File: src/rtl/fp_minmax_cmp_pipe_if.sv
// Operand/result bus for the FP min/max/compare unit.
// Both directions use valid/ready: a beat moves on a rising edge where valid & ready are
// both high; the source holds its payload stable until that edge, and ready may depend on valid.
interface fp_minmax_cmp_pipe_if #(
  parameter int EXP_W = 8,
  parameter int MAN_W = 23
);
  localparam int W = 1 + EXP_W + MAN_W;

  logic         in_valid;
  logic         out_ready;
  logic [2:0]   in_op;
  logic [W-1:0] in_numA;
  logic [W-1:0] in_numB;
  logic         out_valid;
  logic         in_ready;
  logic [W-1:0] out_data;
  logic         out_flag_nv;

  modport slave (
    input  in_valid, in_op, in_numA, in_numB, in_ready,
    output out_ready, out_valid, out_data, out_flag_nv
  );

  modport master (
    output in_valid, in_op, in_numA, in_numB, in_ready,
    input  out_ready, out_valid, out_data, out_flag_nv
  );
endinterface

File: src/rtl/fp_minmax_cmp_pipe.sv
// Two-stage IEEE-754 MIN/MAX/FEQ/FLT/FLE unit with RISC-V NaN and signed-zero rules.
// Stage 1 captures operands, class bits and the magnitude compare; stage 2 registers the result.
module fp_minmax_cmp_pipe #(
  parameter int EXP_W = 8,
  parameter int MAN_W = 23
) (
  input  logic                  in_clk,
  input  logic                  in_rst_n,
  fp_minmax_cmp_pipe_if.slave   bus
);
  localparam int W = 1 + EXP_W + MAN_W;

  localparam logic [2:0] OP_MIN = 3'd0;
  localparam logic [2:0] OP_MAX = 3'd1;
  localparam logic [2:0] OP_FEQ = 3'd2;
  localparam logic [2:0] OP_FLT = 3'd3;
  localparam logic [2:0] OP_FLE = 3'd4;

  localparam logic [W-1:0] CANON_NAN = {1'b0, {EXP_W{1'b1}}, 1'b1, {(MAN_W-1){1'b0}}};

  // Operand classification on the incoming operands
  logic [EXP_W-1:0] a_exp, b_exp;
  logic [MAN_W-1:0] a_man, b_man;
  logic a_nan_c, a_snan_c, a_zero_c, b_nan_c, b_snan_c, b_zero_c;
  logic mag_lt_c, mag_gt_c;

  assign a_exp    = bus.in_numA[W-2:MAN_W];
  assign a_man    = bus.in_numA[MAN_W-1:0];
  assign b_exp    = bus.in_numB[W-2:MAN_W];
  assign b_man    = bus.in_numB[MAN_W-1:0];
  assign a_nan_c  = (&a_exp) & (|a_man);
  assign b_nan_c  = (&b_exp) & (|b_man);
  assign a_snan_c = a_nan_c & ~a_man[MAN_W-1];
  assign b_snan_c = b_nan_c & ~b_man[MAN_W-1];
  assign a_zero_c = ~(|bus.in_numA[W-2:0]);
  assign b_zero_c = ~(|bus.in_numB[W-2:0]);
  assign mag_lt_c = bus.in_numA[W-2:0] < bus.in_numB[W-2:0];
  assign mag_gt_c = bus.in_numA[W-2:0] > bus.in_numB[W-2:0];

  logic         s1_valid_q;
  logic [2:0]   s1_op_q;
  logic [W-1:0] s1_a_q, s1_b_q;
  logic         s1_a_nan_q, s1_a_snan_q, s1_a_zero_q;
  logic         s1_b_nan_q, s1_b_snan_q, s1_b_zero_q;
  logic         s1_mag_lt_q, s1_mag_gt_q;

  logic         out_valid_q, out_valid_d;
  logic [W-1:0] out_data_q, out_data_d;
  logic         out_flag_nv_q, out_flag_nv_d;

  logic s2_load, s1_load;

  // Output stage frees up when empty or draining; stage 1 follows it with no bubble
  assign s2_load = ~out_valid_q | bus.in_ready;
  assign s1_load = ~s1_valid_q | s2_load;

  assign bus.out_ready   = s1_load;
  assign bus.out_valid   = out_valid_q;
  assign bus.out_data    = out_data_q;
  assign bus.out_flag_nv = out_flag_nv_q;

  // Result selection from stage-1 contents
  logic sa, sb, both_zero, any_nan, any_snan, lt_ab, lt_ba, eq_ab;
  logic min_pick_b, max_pick_b;

  always_comb begin
    sa        = s1_a_q[W-1];
    sb        = s1_b_q[W-1];
    both_zero = s1_a_zero_q & s1_b_zero_q;
    any_nan   = s1_a_nan_q | s1_b_nan_q;
    any_snan  = s1_a_snan_q | s1_b_snan_q;
    lt_ab     = 1'b0;
    lt_ba     = 1'b0;
    if (both_zero) begin
      lt_ab = 1'b0;
      lt_ba = 1'b0;
    end else if (sa != sb) begin
      lt_ab = sa;
      lt_ba = sb;
    end else if (!sa) begin
      lt_ab = s1_mag_lt_q;
      lt_ba = s1_mag_gt_q;
    end else begin
      lt_ab = s1_mag_gt_q;
      lt_ba = s1_mag_lt_q;
    end
    eq_ab      = both_zero | ((sa == sb) & ~s1_mag_lt_q & ~s1_mag_gt_q);
    // Signed zeros: MIN prefers -0, MAX prefers +0; otherwise ties keep A
    min_pick_b = both_zero ? (sb & ~sa) : lt_ba;
    max_pick_b = both_zero ? (sa & ~sb) : lt_ab;

    out_valid_d   = s1_valid_q;
    out_data_d    = '0;
    out_flag_nv_d = 1'b0;
    case (s1_op_q)
      OP_MIN, OP_MAX: begin
        out_flag_nv_d = any_snan;
        if (s1_a_nan_q & s1_b_nan_q)       out_data_d = CANON_NAN;
        else if (s1_a_nan_q)               out_data_d = s1_b_q;
        else if (s1_b_nan_q)               out_data_d = s1_a_q;
        else if (s1_op_q == OP_MIN)        out_data_d = min_pick_b ? s1_b_q : s1_a_q;
        else                               out_data_d = max_pick_b ? s1_b_q : s1_a_q;
      end
      OP_FEQ: begin
        out_flag_nv_d = any_snan;
        out_data_d    = {{(W-1){1'b0}}, eq_ab & ~any_nan};
      end
      OP_FLT: begin
        out_flag_nv_d = any_nan;
        out_data_d    = {{(W-1){1'b0}}, lt_ab & ~any_nan};
      end
      OP_FLE: begin
        out_flag_nv_d = any_nan;
        out_data_d    = {{(W-1){1'b0}}, (lt_ab | eq_ab) & ~any_nan};
      end
      default: begin
        out_data_d    = '0;
        out_flag_nv_d = 1'b0;
      end
    endcase
  end

  always_ff @(posedge in_clk or negedge in_rst_n) begin
    if (!in_rst_n) begin
      s1_valid_q  <= 1'b0;
      s1_op_q     <= '0;
      s1_a_q      <= '0;
      s1_b_q      <= '0;
      s1_a_nan_q  <= 1'b0;
      s1_a_snan_q <= 1'b0;
      s1_a_zero_q <= 1'b0;
      s1_b_nan_q  <= 1'b0;
      s1_b_snan_q <= 1'b0;
      s1_b_zero_q <= 1'b0;
      s1_mag_lt_q <= 1'b0;
      s1_mag_gt_q <= 1'b0;
    end else if (s1_load) begin
      s1_valid_q <= bus.in_valid;
      if (bus.in_valid) begin
        s1_op_q     <= bus.in_op;
        s1_a_q      <= bus.in_numA;
        s1_b_q      <= bus.in_numB;
        s1_a_nan_q  <= a_nan_c;
        s1_a_snan_q <= a_snan_c;
        s1_a_zero_q <= a_zero_c;
        s1_b_nan_q  <= b_nan_c;
        s1_b_snan_q <= b_snan_c;
        s1_b_zero_q <= b_zero_c;
        s1_mag_lt_q <= mag_lt_c;
        s1_mag_gt_q <= mag_gt_c;
      end
    end
  end

  always_ff @(posedge in_clk or negedge in_rst_n) begin
    if (!in_rst_n) begin
      out_valid_q   <= 1'b0;
      out_data_q    <= '0;
      out_flag_nv_q <= 1'b0;
    end else if (s2_load) begin
      out_valid_q <= out_valid_d;
      if (s1_valid_q) begin
        out_data_q    <= out_data_d;
        out_flag_nv_q <= out_flag_nv_d;
      end
    end
  end
endmodule

File: src/flat_wrapper.sv
// flat-port wrapper written by rule: the top's interface ports become plain ports
module fp_minmax_cmp_pipe_flat 
#(
  parameter int EXP_W = 8,
  parameter int MAN_W = 23
)
  (in_clk, in_rst_n, bus_in_valid, bus_in_op, bus_in_numA, bus_in_numB, bus_in_ready, bus_out_ready, bus_out_valid, bus_out_data, bus_out_flag_nv);
  fp_minmax_cmp_pipe_if #(.EXP_W(EXP_W), .MAN_W(MAN_W)) bus_i ();
  input  logic in_clk;
  input  logic in_rst_n;
  input wire logic [$bits(bus_i.in_valid)-1:0] bus_in_valid;
  input wire logic [$bits(bus_i.in_op)-1:0] bus_in_op;
  input wire logic [$bits(bus_i.in_numA)-1:0] bus_in_numA;
  input wire logic [$bits(bus_i.in_numB)-1:0] bus_in_numB;
  input wire logic [$bits(bus_i.in_ready)-1:0] bus_in_ready;
  output wire logic [$bits(bus_i.out_ready)-1:0] bus_out_ready;
  output wire logic [$bits(bus_i.out_valid)-1:0] bus_out_valid;
  output wire logic [$bits(bus_i.out_data)-1:0] bus_out_data;
  output wire logic [$bits(bus_i.out_flag_nv)-1:0] bus_out_flag_nv;
  assign bus_i.in_valid = bus_in_valid;
  assign bus_i.in_op = bus_in_op;
  assign bus_i.in_numA = bus_in_numA;
  assign bus_i.in_numB = bus_in_numB;
  assign bus_i.in_ready = bus_in_ready;
  assign bus_out_ready = bus_i.out_ready;
  assign bus_out_valid = bus_i.out_valid;
  assign bus_out_data = bus_i.out_data;
  assign bus_out_flag_nv = bus_i.out_flag_nv;
  fp_minmax_cmp_pipe #(.EXP_W(EXP_W), .MAN_W(MAN_W)) u_core (.in_clk(in_clk), .in_rst_n(in_rst_n), .bus(bus_i));
endmodule
File: config.mk
export PLATFORM = ihp-sg13g2
export DESIGN_NAME = fp_minmax_cmp_pipe_flat
export DESIGN_NICKNAME = d
export VERILOG_FILES = /design/src/rtl/fp_minmax_cmp_pipe_if.sv /design/src/rtl/fp_minmax_cmp_pipe.sv /design/src/flat_wrapper.sv
export SDC_FILE = /design/constraint.sdc
export NUM_CORES = 1
export LEC_CHECK = 0
export ABC_CLOCK_PERIOD_IN_PS = 1300
export BUFFER_PORTS_ARGS = -buffer_cell sg13g2_buf_2
export CORE_ASPECT_RATIO = 1.25
export CORE_MARGIN = 18
export CORE_UTILIZATION = 51
export CTS_CLUSTER_SIZE = 4
export DETAILED_ROUTE_END_ITERATION = 8
export GPL_TIMING_DRIVEN = 0
export PLACE_DENSITY = 0.88
export RECOVER_POWER = 100
export SLEW_MARGIN = 20
export SYNTH_ARGS = -nofsm -noshare
export SYNTH_HDL_FRONTEND = slang
export SYNTH_SLANG_ARGS = --single-unit
File: constraint.sdc
create_clock -name in_clk -period 1.3 [get_ports in_clk]
set_clock_uncertainty 0.1 [all_clocks]
set_input_delay 0 -clock in_clk [delete_from_list [all_inputs] [get_ports in_clk]]
set_output_delay 0 -clock in_clk [all_outputs]
set_load 0.1 [all_outputs]
==> results.toml, run 1 <==
[power]
clkPwrFrac_pct = 27.3
p_sw_share_pct = 25.8
p_sw_mw = 2.82
power.share.combinational_pct = 23.5
power_mw = 10.9
power.density_nw_per_um2 = 756
ir_drop_mv = 16.8
cellLeakagePower_nw = 463
power_frac_seq_pct = 49.3
p_int_mw = 8.12

[floorplanning]
dieArea_sq_um = 31400
n_tap_cell = 0
ioPinCount = 106
core_area_sq_um = 19500
start_util_pct = 52.0
rows = 41
die_x_um = 162
fp.dieH_um = 194

[synth]
ys_warn_count = 1
synth_top_area_cell = "dfrbpq_1"
yosys_register_bits = 110
syn_avg_cell_area_sq_um = 17.2
synthSimpleGateAreaFrac_pct = 17.2
syn_nets = 660
synthTopCellsByArea = "dfrbpq_1 (53%), o21ai_1 (8.0%), mux2_1 (4.8%)"
synth-compound-area-share_pct = 15.4
syn-cell-area_sq_um = 10100
synth_seq_area_share_pct = 53.2
post_synth_inst_count = 589
ys_types = 33
synth_comb_area_leader = "simple AND/OR/NAND/NOR gates"
netlist.area_leader.share_pct = 53.2
muxShareOfSynthArea_pct = 4.84
synth-xor-area-share_pct = 2.01

[routing]
wl_per_cell_um = 34.8
viasPerCell = 7.02
firstDrtPassIters = 4
ant_nets = 0
dr_total_vias = 6107
drt_iter0_drc = 614
drc = 0
routed_wl_mm = 30.3

[status]
violations = "fanout limit, setup timing"
status = "finished, violations left"

[timing]
maxSlewViolCount = 0
drv_fanout = 1
worstMarginPinSlew_ps = 444
final_hold_viol_count = 0
rsz0062_at_grt = "yes"
max_clock_freq_mhz = 657
finalSetupViolCount = 33
fin_crit_sh_pct = 117
min_period_ps = 1520
slew_headroom_pct = 82.3
fin_ws_ps = -221

[critical_path]
worst-r2r-setup-slack_ps = -220
critPathLaunchType = "flip-flop"
critPathKind = "reg2reg"
slowest_stage = "dfrbpq_2"
r2r_start = "u_core.s1_mag_gt_q$_DFFE_PN0P_"
r2r-end = "u_core.bus.out_data[13]$_DFFE_PN0P_"
crit_chain = "nand2_1 > a21oi_2 > or3_1 > buf_1 > a21oi_2 > nor3_2 > buf_8 > buf_16 > a22oi_1 > o21ai_1"
worstPathArrival_ps = 1580
r2r_cells = 10
startpoint = "u_core.s1_mag_gt_q$_DFFE_PN0P_"
worstPathRequired_ps = 1360
crit_path_end_kind = "flip-flop"
worst_path_largest_cell_delay_ps = 230
cp-endpoint = "u_core.bus.out_data[13]$_DFFE_PN0P_"
crit_path_max_fanout = 8
cpMostUsedCell = "a21oi_2"

[clock_network]
cts_tree = "built"
clk_pin_slew_ps = 30
cts_buffers = 17
cts_root_buf = "buf_8"
clk_latency_ps = 300
clkSinkCount = 110
clockBufferDepth = 2
htreeDepth = 4

[grt]
grt_pass1_vias = 5834
grt_max_degree = 17
grt_pass1_wl_mm = 43.8
overflow = 0
grt_use_total_pct = 12.6
antenna_found_initial = 0

[layout]
drive_above_1_share_pct = 18.7
nNetsFinal = 928
final_common_cell = "buf_1"
syn_to_final_growth_pct = 42.7
final_cell_mix = "buf_1 (105), dfrbpq_1 (102), o21ai_1 (89)"
nFillCells = 765
final_util_pct = 74.2
antennaDiodeCount = 0

[place]
place_hpwl_mm = 19.5
place_ws_ps = -610
portBuffers = 102
gp_congestion = 0.549

[hold_path]
hp-class = "in2reg"

[flow_run]
maxCapViolCount = 0
## worst max-delay path, delay by kind of cell (launching register included)
family,cells,cell delay (ps)
compound gates,4,310
buf+inv,3,310
flops,1,230
simple gates,3,430
## sequential cells by signal (all words and copies together), names as in the netlist, 3 cells and up
name and cells:
u_core.bus.out_data 32, u_core.s1_a_q 32, u_core.s1_b_q 32, u_core.s1_op_q 3
## layout make-up
type	count	area, sq um	share of cell area (%)
clock inverters	2	10.9	0.0753
repair buffers	256	3240	22.4
plain buffers	28	501	3.46
flip-flops and latches	110	5400	37.4
inverters	60	327	2.26
multi-input cells	384	4140	28.6
clock buffers	30	844	5.84
## per-stage QoR
stage	hold WS [ps]	area (sq um)	std cells	setup TNS (ps)
5_1_grt	1.92	14500	870	-7160
3_3_place_gp	64.0	11100	691	-31770
2_1_floorplan	-18.7	10200	589	-287
3_5_place_dp	70.7	11400	733	-25810
6_report	13.6	14500	870	-5240
4_1_cts	1.86	14000	849	-3960
## kinds of logic (layout without fill, tap and decap cells)
logic type / count (synthesis) / after routing
simple gates: 190 / 190
compound gates: 153 / 153
flops: 110 / 110
buf+inv: 95 / 376
mux: 27 / 27
xor+xnor: 14 / 14
## cells in the mapped netlist
cell type	number
nor2_1	12
or2_1	1
xnor2_1	9
xor2_1	5
or3_1	2
a21o_1	14
nand4_1	15
nor3_2	1
dfrbpq_1	110
nor4_2	1
a221oi_1	14
buf_4	12
nand2b_1	35
inv_1	60
nor2_2	1
buf_8	4
or4_1	2
buf_2	5
and4_2	2
mux2_1	27
and2_1	5
nand2_1	56
nor3_1	6
nand3b_1	4
a22oi_1	26
o21ai_1	89
nor2b_1	14
nand3_1	8
a21oi_1	10
and3_1	1
nand2_2	2
buf_1	14
nor4_1	22
## metal layers
metal | GRT usage (%) | vias to the layer above | wire length [um]
Metal3 | 17.1 | 493 | 11700
Metal1 | - | 2703 | -
Metal4 | 1.60 | 7 | 3750
Metal2 | 34.3 | 2904 | 14700
Metal5 | 0 | - | 65
## worst min path at each step
stage                                           to  slack (ps)  cells after the start             from
floorplan           u_core.s1_b_snan_q$_DFFE_PN0P_         -20                      1  bus_in_numB[22]
global placement     u_core.s1_a_q[31]$_DFFE_PN0P_          60                      3  bus_in_numA[31]
detailed placement   u_core.s1_b_q[31]$_DFFE_PN0P_          70                      3  bus_in_numB[31]
CTS                 u_core.s1_b_zero_q$_DFFE_PN0P_           2                      6  bus_in_numB[20]
global route        u_core.s1_a_zero_q$_DFFE_PN0P_           2                      6   bus_in_numA[4]
finish              u_core.s1_b_zero_q$_DFFE_PN0P_          10                      6  bus_in_numB[20]
## repair_timing
| item | in CTS | in global routing |
|---|---|---|
| hold buffers | 74 | 13 |
| setup buffers | 14 | 26 |
| pin swaps | 21 | 45 |
| endpoints found under the setup margin | 97 | 78 |
| endpoints found under the hold margin | 77 | 16 |
| resized for setup | 59 | 73 |
## power by group through the flow
stage                     registers (mW)  clock network, mW  logic, mW
after CTS                           5.36               2.98       2.42
after global routing                5.42               3.12       2.70
final                               5.39               2.98       2.57
after global placement              5.39                  0       1.96
after floorplan                     6.09                  0      0.734
after detailed placement            5.39                  0       2.08
No activity file was read; power rests on OpenSTA's default activity.
==> inputs of run 2 (changes only) <==
--- a/config.mk
+++ b/config.mk
@@ -7,9 +7,11 @@
 export LEC_CHECK = 0
 export ABC_CLOCK_PERIOD_IN_PS = 1300
 export BUFFER_PORTS_ARGS = -buffer_cell sg13g2_buf_2
+export CELL_PAD_IN_SITES_DETAIL_PLACEMENT = 2
+export CELL_PAD_IN_SITES_GLOBAL_PLACEMENT = 2
 export CORE_ASPECT_RATIO = 1.25
 export CORE_MARGIN = 18
-export CORE_UTILIZATION = 51
+export CORE_UTILIZATION = 34
 export CTS_CLUSTER_SIZE = 4
 export DETAILED_ROUTE_END_ITERATION = 8
 export GPL_TIMING_DRIVEN = 0
==> run 2 against run 1 <==
Compared with the run above:
- the flow still finishes with violations (fanout limit, setup timing)
- hold slack got worse by 4.3 ps
- first-iteration DRC count fell by 36%
- critical path depth rose by 2
- cell area rose by 2.0%
- die area rose by 39%
- combinational power rose by 7%
- clock power fell by 3%
- via count fell by 0.98%
- global-route usage fell by 1.6 points
- maximum frequency rose by 0.50%
- critical path type unchanged
- critical endpoint is now u_core.bus.out_data[11]$_DFFE_PN0P_
- largest cell class unchanged
- highest routed layer is now Metal4
==> results.toml, run 2 (synthesis results as in run 1) <==
[power]
ir_drop_mv = 13.0
power.share.combinational_pct = 25.0
power.density_nw_per_um2 = 748
cellLeakagePower_nw = 1020
p_sw_share_pct = 26.6
p_int_mw = 8.09
clkPwrFrac_pct = 26.1
p_sw_mw = 2.93
power_frac_seq_pct = 48.9

[layout]
regArea_sq_um = 5400
nNetsFinal = 942
syn_to_final_growth_pct = 45.6
final_util_pct = 50.7
final_common_cell = "dfrbpq_1"
antennaDiodeCount = 0
drive_above_1_share_pct = 19.3
final_cell_mix = "dfrbpq_1 (104), buf_1 (96), o21ai_1 (89)"
multi_input_area_sq_um = 4130
nFillCells = 1766

[status]
status = "finished, violations left"
violations = "fanout limit, setup timing"

[floorplanning]
die_x_um = 190
core_area_sq_um = 29100
start_util_pct = 34.8
dieArea_sq_um = 43600
fp.dieH_um = 229
n_tap_cell = 0
ioPinCount = 106
rows = 50

[critical_path]
worst_path_largest_cell_delay_ps = 190
r2r-end = "u_core.bus.out_data[11]$_DFFE_PN0P_"
crit_chain = "buf_8 > nand2b_1 > a21oi_2 > or3_1 > buf_2 > a21oi_2 > nor3_2 > buf_8 > buf_8 > buf_16 > a22oi_1 > o21ai_1"
critPathLaunchType = "flip-flop"
worst-r2r-setup-slack_ps = -210
cp-endpoint = "u_core.bus.out_data[11]$_DFFE_PN0P_"
cpMostUsedCell = "buf_8"
cp.depth = 12
r2r_start = "u_core.s1_b_q[31]$_DFFE_PN0P_"
critPathKind = "reg2reg"
crit_path_end_kind = "flip-flop"
startpoint = "u_core.s1_b_q[31]$_DFFE_PN0P_"
worstPathRequired_ps = 1380
crit_path_max_fanout = 8
slowest_stage = "dfrbpq_2"
path_buf_inv = 5
cp_top_family = "buffers and inverters"
r2r_cells = 12
worstPathArrival_ps = 1590

[routing]
wl_per_cell_um = 42.5
viasPerCell = 6.94
ant_nets = 0
drt_iter0_drc = 394
drc = 0
routed_wl_mm = 37.0
dr_total_vias = 6047
firstDrtPassIters = 4

[clock_network]
cts_tree = "built"
clockBufferDepth = 2
clk_pin_slew_ps = 30
cts_root_buf = "buf_8"
htreeDepth = 4
clk_latency_ps = 310
clkSinkCount = 110
cts_buffers = 17

[timing]
worstMarginPinSlew_ps = 463
drv_fanout = 1
finalSetupViolCount = 92
fin_setup_tns_ps = -8970
final_hold_viol_count = 0
min_period_ps = 1510
max_clock_freq_mhz = 661
rsz0062_at_grt = "yes"
fin_ws_ps = -214
maxSlewViolCount = 0
fin_crit_sh_pct = 116
slew_headroom_pct = 81.5

[grt]
grt_pass1_vias = 6119
grt_max_degree = 17
grt_use_total_pct = 11.0
antenna_found_initial = 0
overflow = 0
grt_pass1_wl_mm = 52.0

[place]
portBuffers = 102
gp_congestion = 0.533
place_hpwl_mm = 23.3

[flow_run]
maxCapViolCount = 0

[hold_path]
hp-class = "in2reg"
run 2: changes by cell type in the layout (fill, tap and decap cells not counted), sizes merged:
cell | before | now
buf | 229 | 232
dlygate4sd3 | 72 | 71
dlygate4sd2 | 13 | 12
run 2: how the worst min path moves through the flow:
| stage | cells after the start | start | endpoint |
|---|---|---|---|
| finish | 6 | bus_in_numA[22] | u_core.s1_a_zero_q$_DFFE_PN0P_ |
| global placement | 3 | bus_in_numA[31] | u_core.s1_a_q[31]$_DFFE_PN0P_ |
| CTS | 6 | bus_in_numA[6] | u_core.s1_a_zero_q$_DFFE_PN0P_ |
| global route | 6 | bus_in_numA[22] | u_core.s1_a_zero_q$_DFFE_PN0P_ |
| floorplan | 1 | bus_in_numB[22] | u_core.s1_b_snan_q$_DFFE_PN0P_ |
| detailed placement | 3 | bus_in_numA[31] | u_core.s1_a_q[31]$_DFFE_PN0P_ |
run 2: area by class of cell:
| type | instances | area share, % |
|---|---|---|
| Buffer | 32 | 3.92 |
| Multi-Input combinational cell | 384 | 28.0 |
| Timing Repair Buffer | 266 | 24.1 |
| Clock inverter | 2 | 0.0738 |
| Sequential cell | 110 | 36.6 |
| Clock buffer | 17 | 5.08 |
| Inverter | 60 | 2.21 |
run 2: per-layer routing:
metal	up-vias	GRT usage, %	wire (um)
Metal1	2715	-	-
Metal5	-	0	0
Metal4	0	0.361	2270
Metal3	280	14.2	13700
Metal2	3052	31.7	21000
run 2: metrics by stage:
step	hold slack (ps)	setup WS (ps)	total power, mW	area [sq um]	instances
final	9.32	-214	11.0	14800	871
after global routing	1.94	-307	11.3	14800	871
after CTS	3.06	-179	10.8	14200	846
after detailed placement	74.0	-657	7.54	11500	734
after global placement	65.1	-379	7.39	11100	691
after floorplan	-18.7	-7.71	6.82	10200	589
run 2: power groups by stage:
stage / Clock (mW) / Sequential [mW] / Combinational [mW]
final: 2.88 / 5.39 / 2.76
after floorplan: 0 / 6.09 / 0.734
after global placement: 0 / 5.39 / 2.00
after CTS: 2.86 / 5.37 / 2.55
after detailed placement: 0 / 5.40 / 2.14
after global routing: 3.02 / 5.43 / 2.89
run 2: timing repair:
item	4_1_cts	5_1_grt
gates cloned	0	0
resized for setup	89	69
setup buffers	20	28
endpoints found under the setup margin	99	99
hold endpoints to repair	78	13
hold buffers	74	11
pin swaps	22	53
run 2: worst register-to-register path, stage by stage, from the launching register on:
cell and delay, ps:
dfrbpq_2 190, buf_8 80, nand2b_1 90, a21oi_2 70
or3_1 180, buf_2 90, a21oi_2 90, nor3_2 60
buf_8 90, buf_8 80, buf_16 80, a22oi_1 100
o21ai_1 90
==> inputs of run 3 (changes only) <==
--- a/config.mk
+++ b/config.mk
@@ -6,16 +6,16 @@
 export NUM_CORES = 1
 export LEC_CHECK = 0
 export ABC_CLOCK_PERIOD_IN_PS = 1300
-export BUFFER_PORTS_ARGS = -buffer_cell sg13g2_buf_2
 export CELL_PAD_IN_SITES_DETAIL_PLACEMENT = 2
 export CELL_PAD_IN_SITES_GLOBAL_PLACEMENT = 2
 export CORE_ASPECT_RATIO = 1.25
 export CORE_MARGIN = 18
-export CORE_UTILIZATION = 34
+export CORE_UTILIZATION = 37
 export CTS_CLUSTER_SIZE = 4
 export DETAILED_ROUTE_END_ITERATION = 8
+export DONT_BUFFER_PORTS = 1
 export GPL_TIMING_DRIVEN = 0
-export PLACE_DENSITY = 0.88
+export PLACE_DENSITY = 0.87
 export RECOVER_POWER = 100
 export SLEW_MARGIN = 20
 export SYNTH_ARGS = -nofsm -noshare
==> run 3 against run 2 <==
Compared with the run above:
- the run ends with hold timing, fanout limit, setup timing unresolved
- die area down 6.7%
- clock power about the same
- global-route usage grew 0.95 points
- via count decreased by 5.1%
- sequential power increased by 15%
- hold slack worse by 310 ps
==> results.toml, run 3 (synthesis results as in run 1) <==
[status]
status = "finished, violations left"
violations = "hold timing, fanout limit, setup timing"

[power]
power.density_nw_per_um2 = 769
ir_drop_mv = 15.2
p_int_mw = 8.15
p_sw_share_pct = 26.0
p_sw_mw = 2.87
clkPwrFrac_pct = 26.2
power_mw = 11.0
cellLeakagePower_nw = 915
power_frac_seq_pct = 56.2
power.share.combinational_pct = 17.6

[floorplanning]
dieArea_sq_um = 40700
start_util_pct = 37.9
die_x_um = 184
core_area_sq_um = 26700
rows = 48
fp.dieH_um = 221
ioPinCount = 106
n_tap_cell = 0

[grt]
grt_use_total_pct = 12.0
grt_pass1_vias = 5846
grt_max_degree = 111
grt_pass1_wl_mm = 51.8
antenna_found_initial = 0
overflow = 0

[clock_network]
htreeDepth = 4
clk_latency_ps = 310
cts_buffers = 17
clk_pin_slew_ps = 30
hold_buffers = 70
clockBufferDepth = 2
cts_tree = "built"
clkSinkCount = 110
cts_root_buf = "buf_8"

[critical_path]
worstPathRequired_ps = 1370
critPathLaunchType = "flip-flop"
crit_path_end_kind = "flip-flop"
crit_path_max_fanout = 8
worstPathArrival_ps = 1690
critPathKind = "reg2reg"

[timing]
final_hold_viol_count = 110
fin_ws_ps = -326
finalSetupViolCount = 106
fin_setup_tns_ps = -26570
fin_crit_sh_pct = 125
rsz0062_at_grt = "yes"
drv_fanout = 1
maxSlewViolCount = 0
worst_hold_slack_ps = -297
max_clock_freq_mhz = 615
min_period_ps = 1630
slew_headroom_pct = 80.0
worstMarginPinSlew_ps = 503

[routing]
drc = 0
firstDrtPassIters = 4
dr_total_vias = 5740
wl_per_cell_um = 49.0
drt_iter0_drc = 428
routed_wl_mm = 37.1
viasPerCell = 7.58
ant_nets = 0

[layout]
drive_above_1_share_pct = 17.3
nNetsFinal = 828
final_common_cell = "dfrbpq_1"
stdcell_area_sq_um = 14300
syn_to_final_growth_pct = 41.3
final_cell_mix = "dfrbpq_1 (104), o21ai_1 (89), dlygate4sd3_1 (70)"
antennaDiodeCount = 0
final_util_pct = 53.5

[hold_path]
hp-class = "in2async"

[place]
place_area_sq_um = 10400
portBuffers = 0
place_hpwl_mm = 21.4
place_ws_ps = -835
gp_congestion = 0.556

[flow_run]
maxCapViolCount = 0
run 3: layout make-up:
class                      count  area [sq um]
buffer                        26           800
clock buffer                  17           749
clock inverter                 2          10.9
fill                        1520         12400
inverter                      60           327
multi-input combinational    384          4080
sequential                   110          5400
timing repair buffer         158          2950
run 3: worst paths after layout:
path                                                  endpoint  slack, ps                              from  cells past startpoint
hold / removal             u_core.bus.out_data[11]$_DFFE_PN0P_       -300                          in_rst_n                      0
setup / recovery                 u_core.s1_b_nan_q$_DFFE_PN0P_       -330  u_core.bus.out_valid$_DFFE_PN0P_                     11
hold reg to reg                  u_core.s1_a_q[25]$_DFFE_PN0P_        200     u_core.s1_a_q[25]$_DFFE_PN0P_                      2
setup reg to reg                 u_core.s1_b_nan_q$_DFFE_PN0P_       -330  u_core.bus.out_valid$_DFFE_PN0P_                     11
min in group in_clk             u_core.s1_mag_gt_q$_DFFE_PN0P_          0                   bus_in_numA[18]                      5
max in group asynchronous        u_core.s1_a_q[21]$_DFFE_PN0P_       1320                          in_rst_n                      0
run 3: power groups by stage:
stage | logic, mW | registers [mW] | clock network (mW)
2_1_floorplan | 0.734 | 6.09 | 0
3_3_place_gp | 0.900 | 6.18 | 0
3_5_place_dp | 1.01 | 6.19 | 0
4_1_cts | 1.66 | 6.17 | 2.86
5_1_grt | 2.04 | 6.22 | 3.04
6_report | 1.94 | 6.18 | 2.89
run 3: stage by stage:
step / hold slack (ps) / cells
after floorplan: -18.7 / 589
after global placement: -8.22 / 589
after detailed placement: -0.210 / 613
after CTS: -289 / 746
after global routing: -296 / 757
final: -297 / 757
run 3: what timing repair did:
item	CTS	global route
endpoints found under the hold margin	186	110
setup buffers	47	31
pin swaps	44	34
setup endpoints to repair	106	109
gates resized for setup	145	59
run 3: worst max-delay path, cell delays in order (launching register included):
cell	delay, ps
dfrbpq_2	330
nand3b_1	180
buf_8	150
and2_1	100
buf_8	90
buf_16	70
buf_16	70
buf_16	70
buf_16	70
buf_16	70
buf_16	70
o21ai_1	100
run 3: layer usage:
layer   routed length, um  up-vias  GRT usage (%)
Metal5                  6        -              0
Metal4               2620        4           1.25
Metal3              13800      290           15.6
Metal2              20700     2950           33.3
Metal1                  -     2496              -
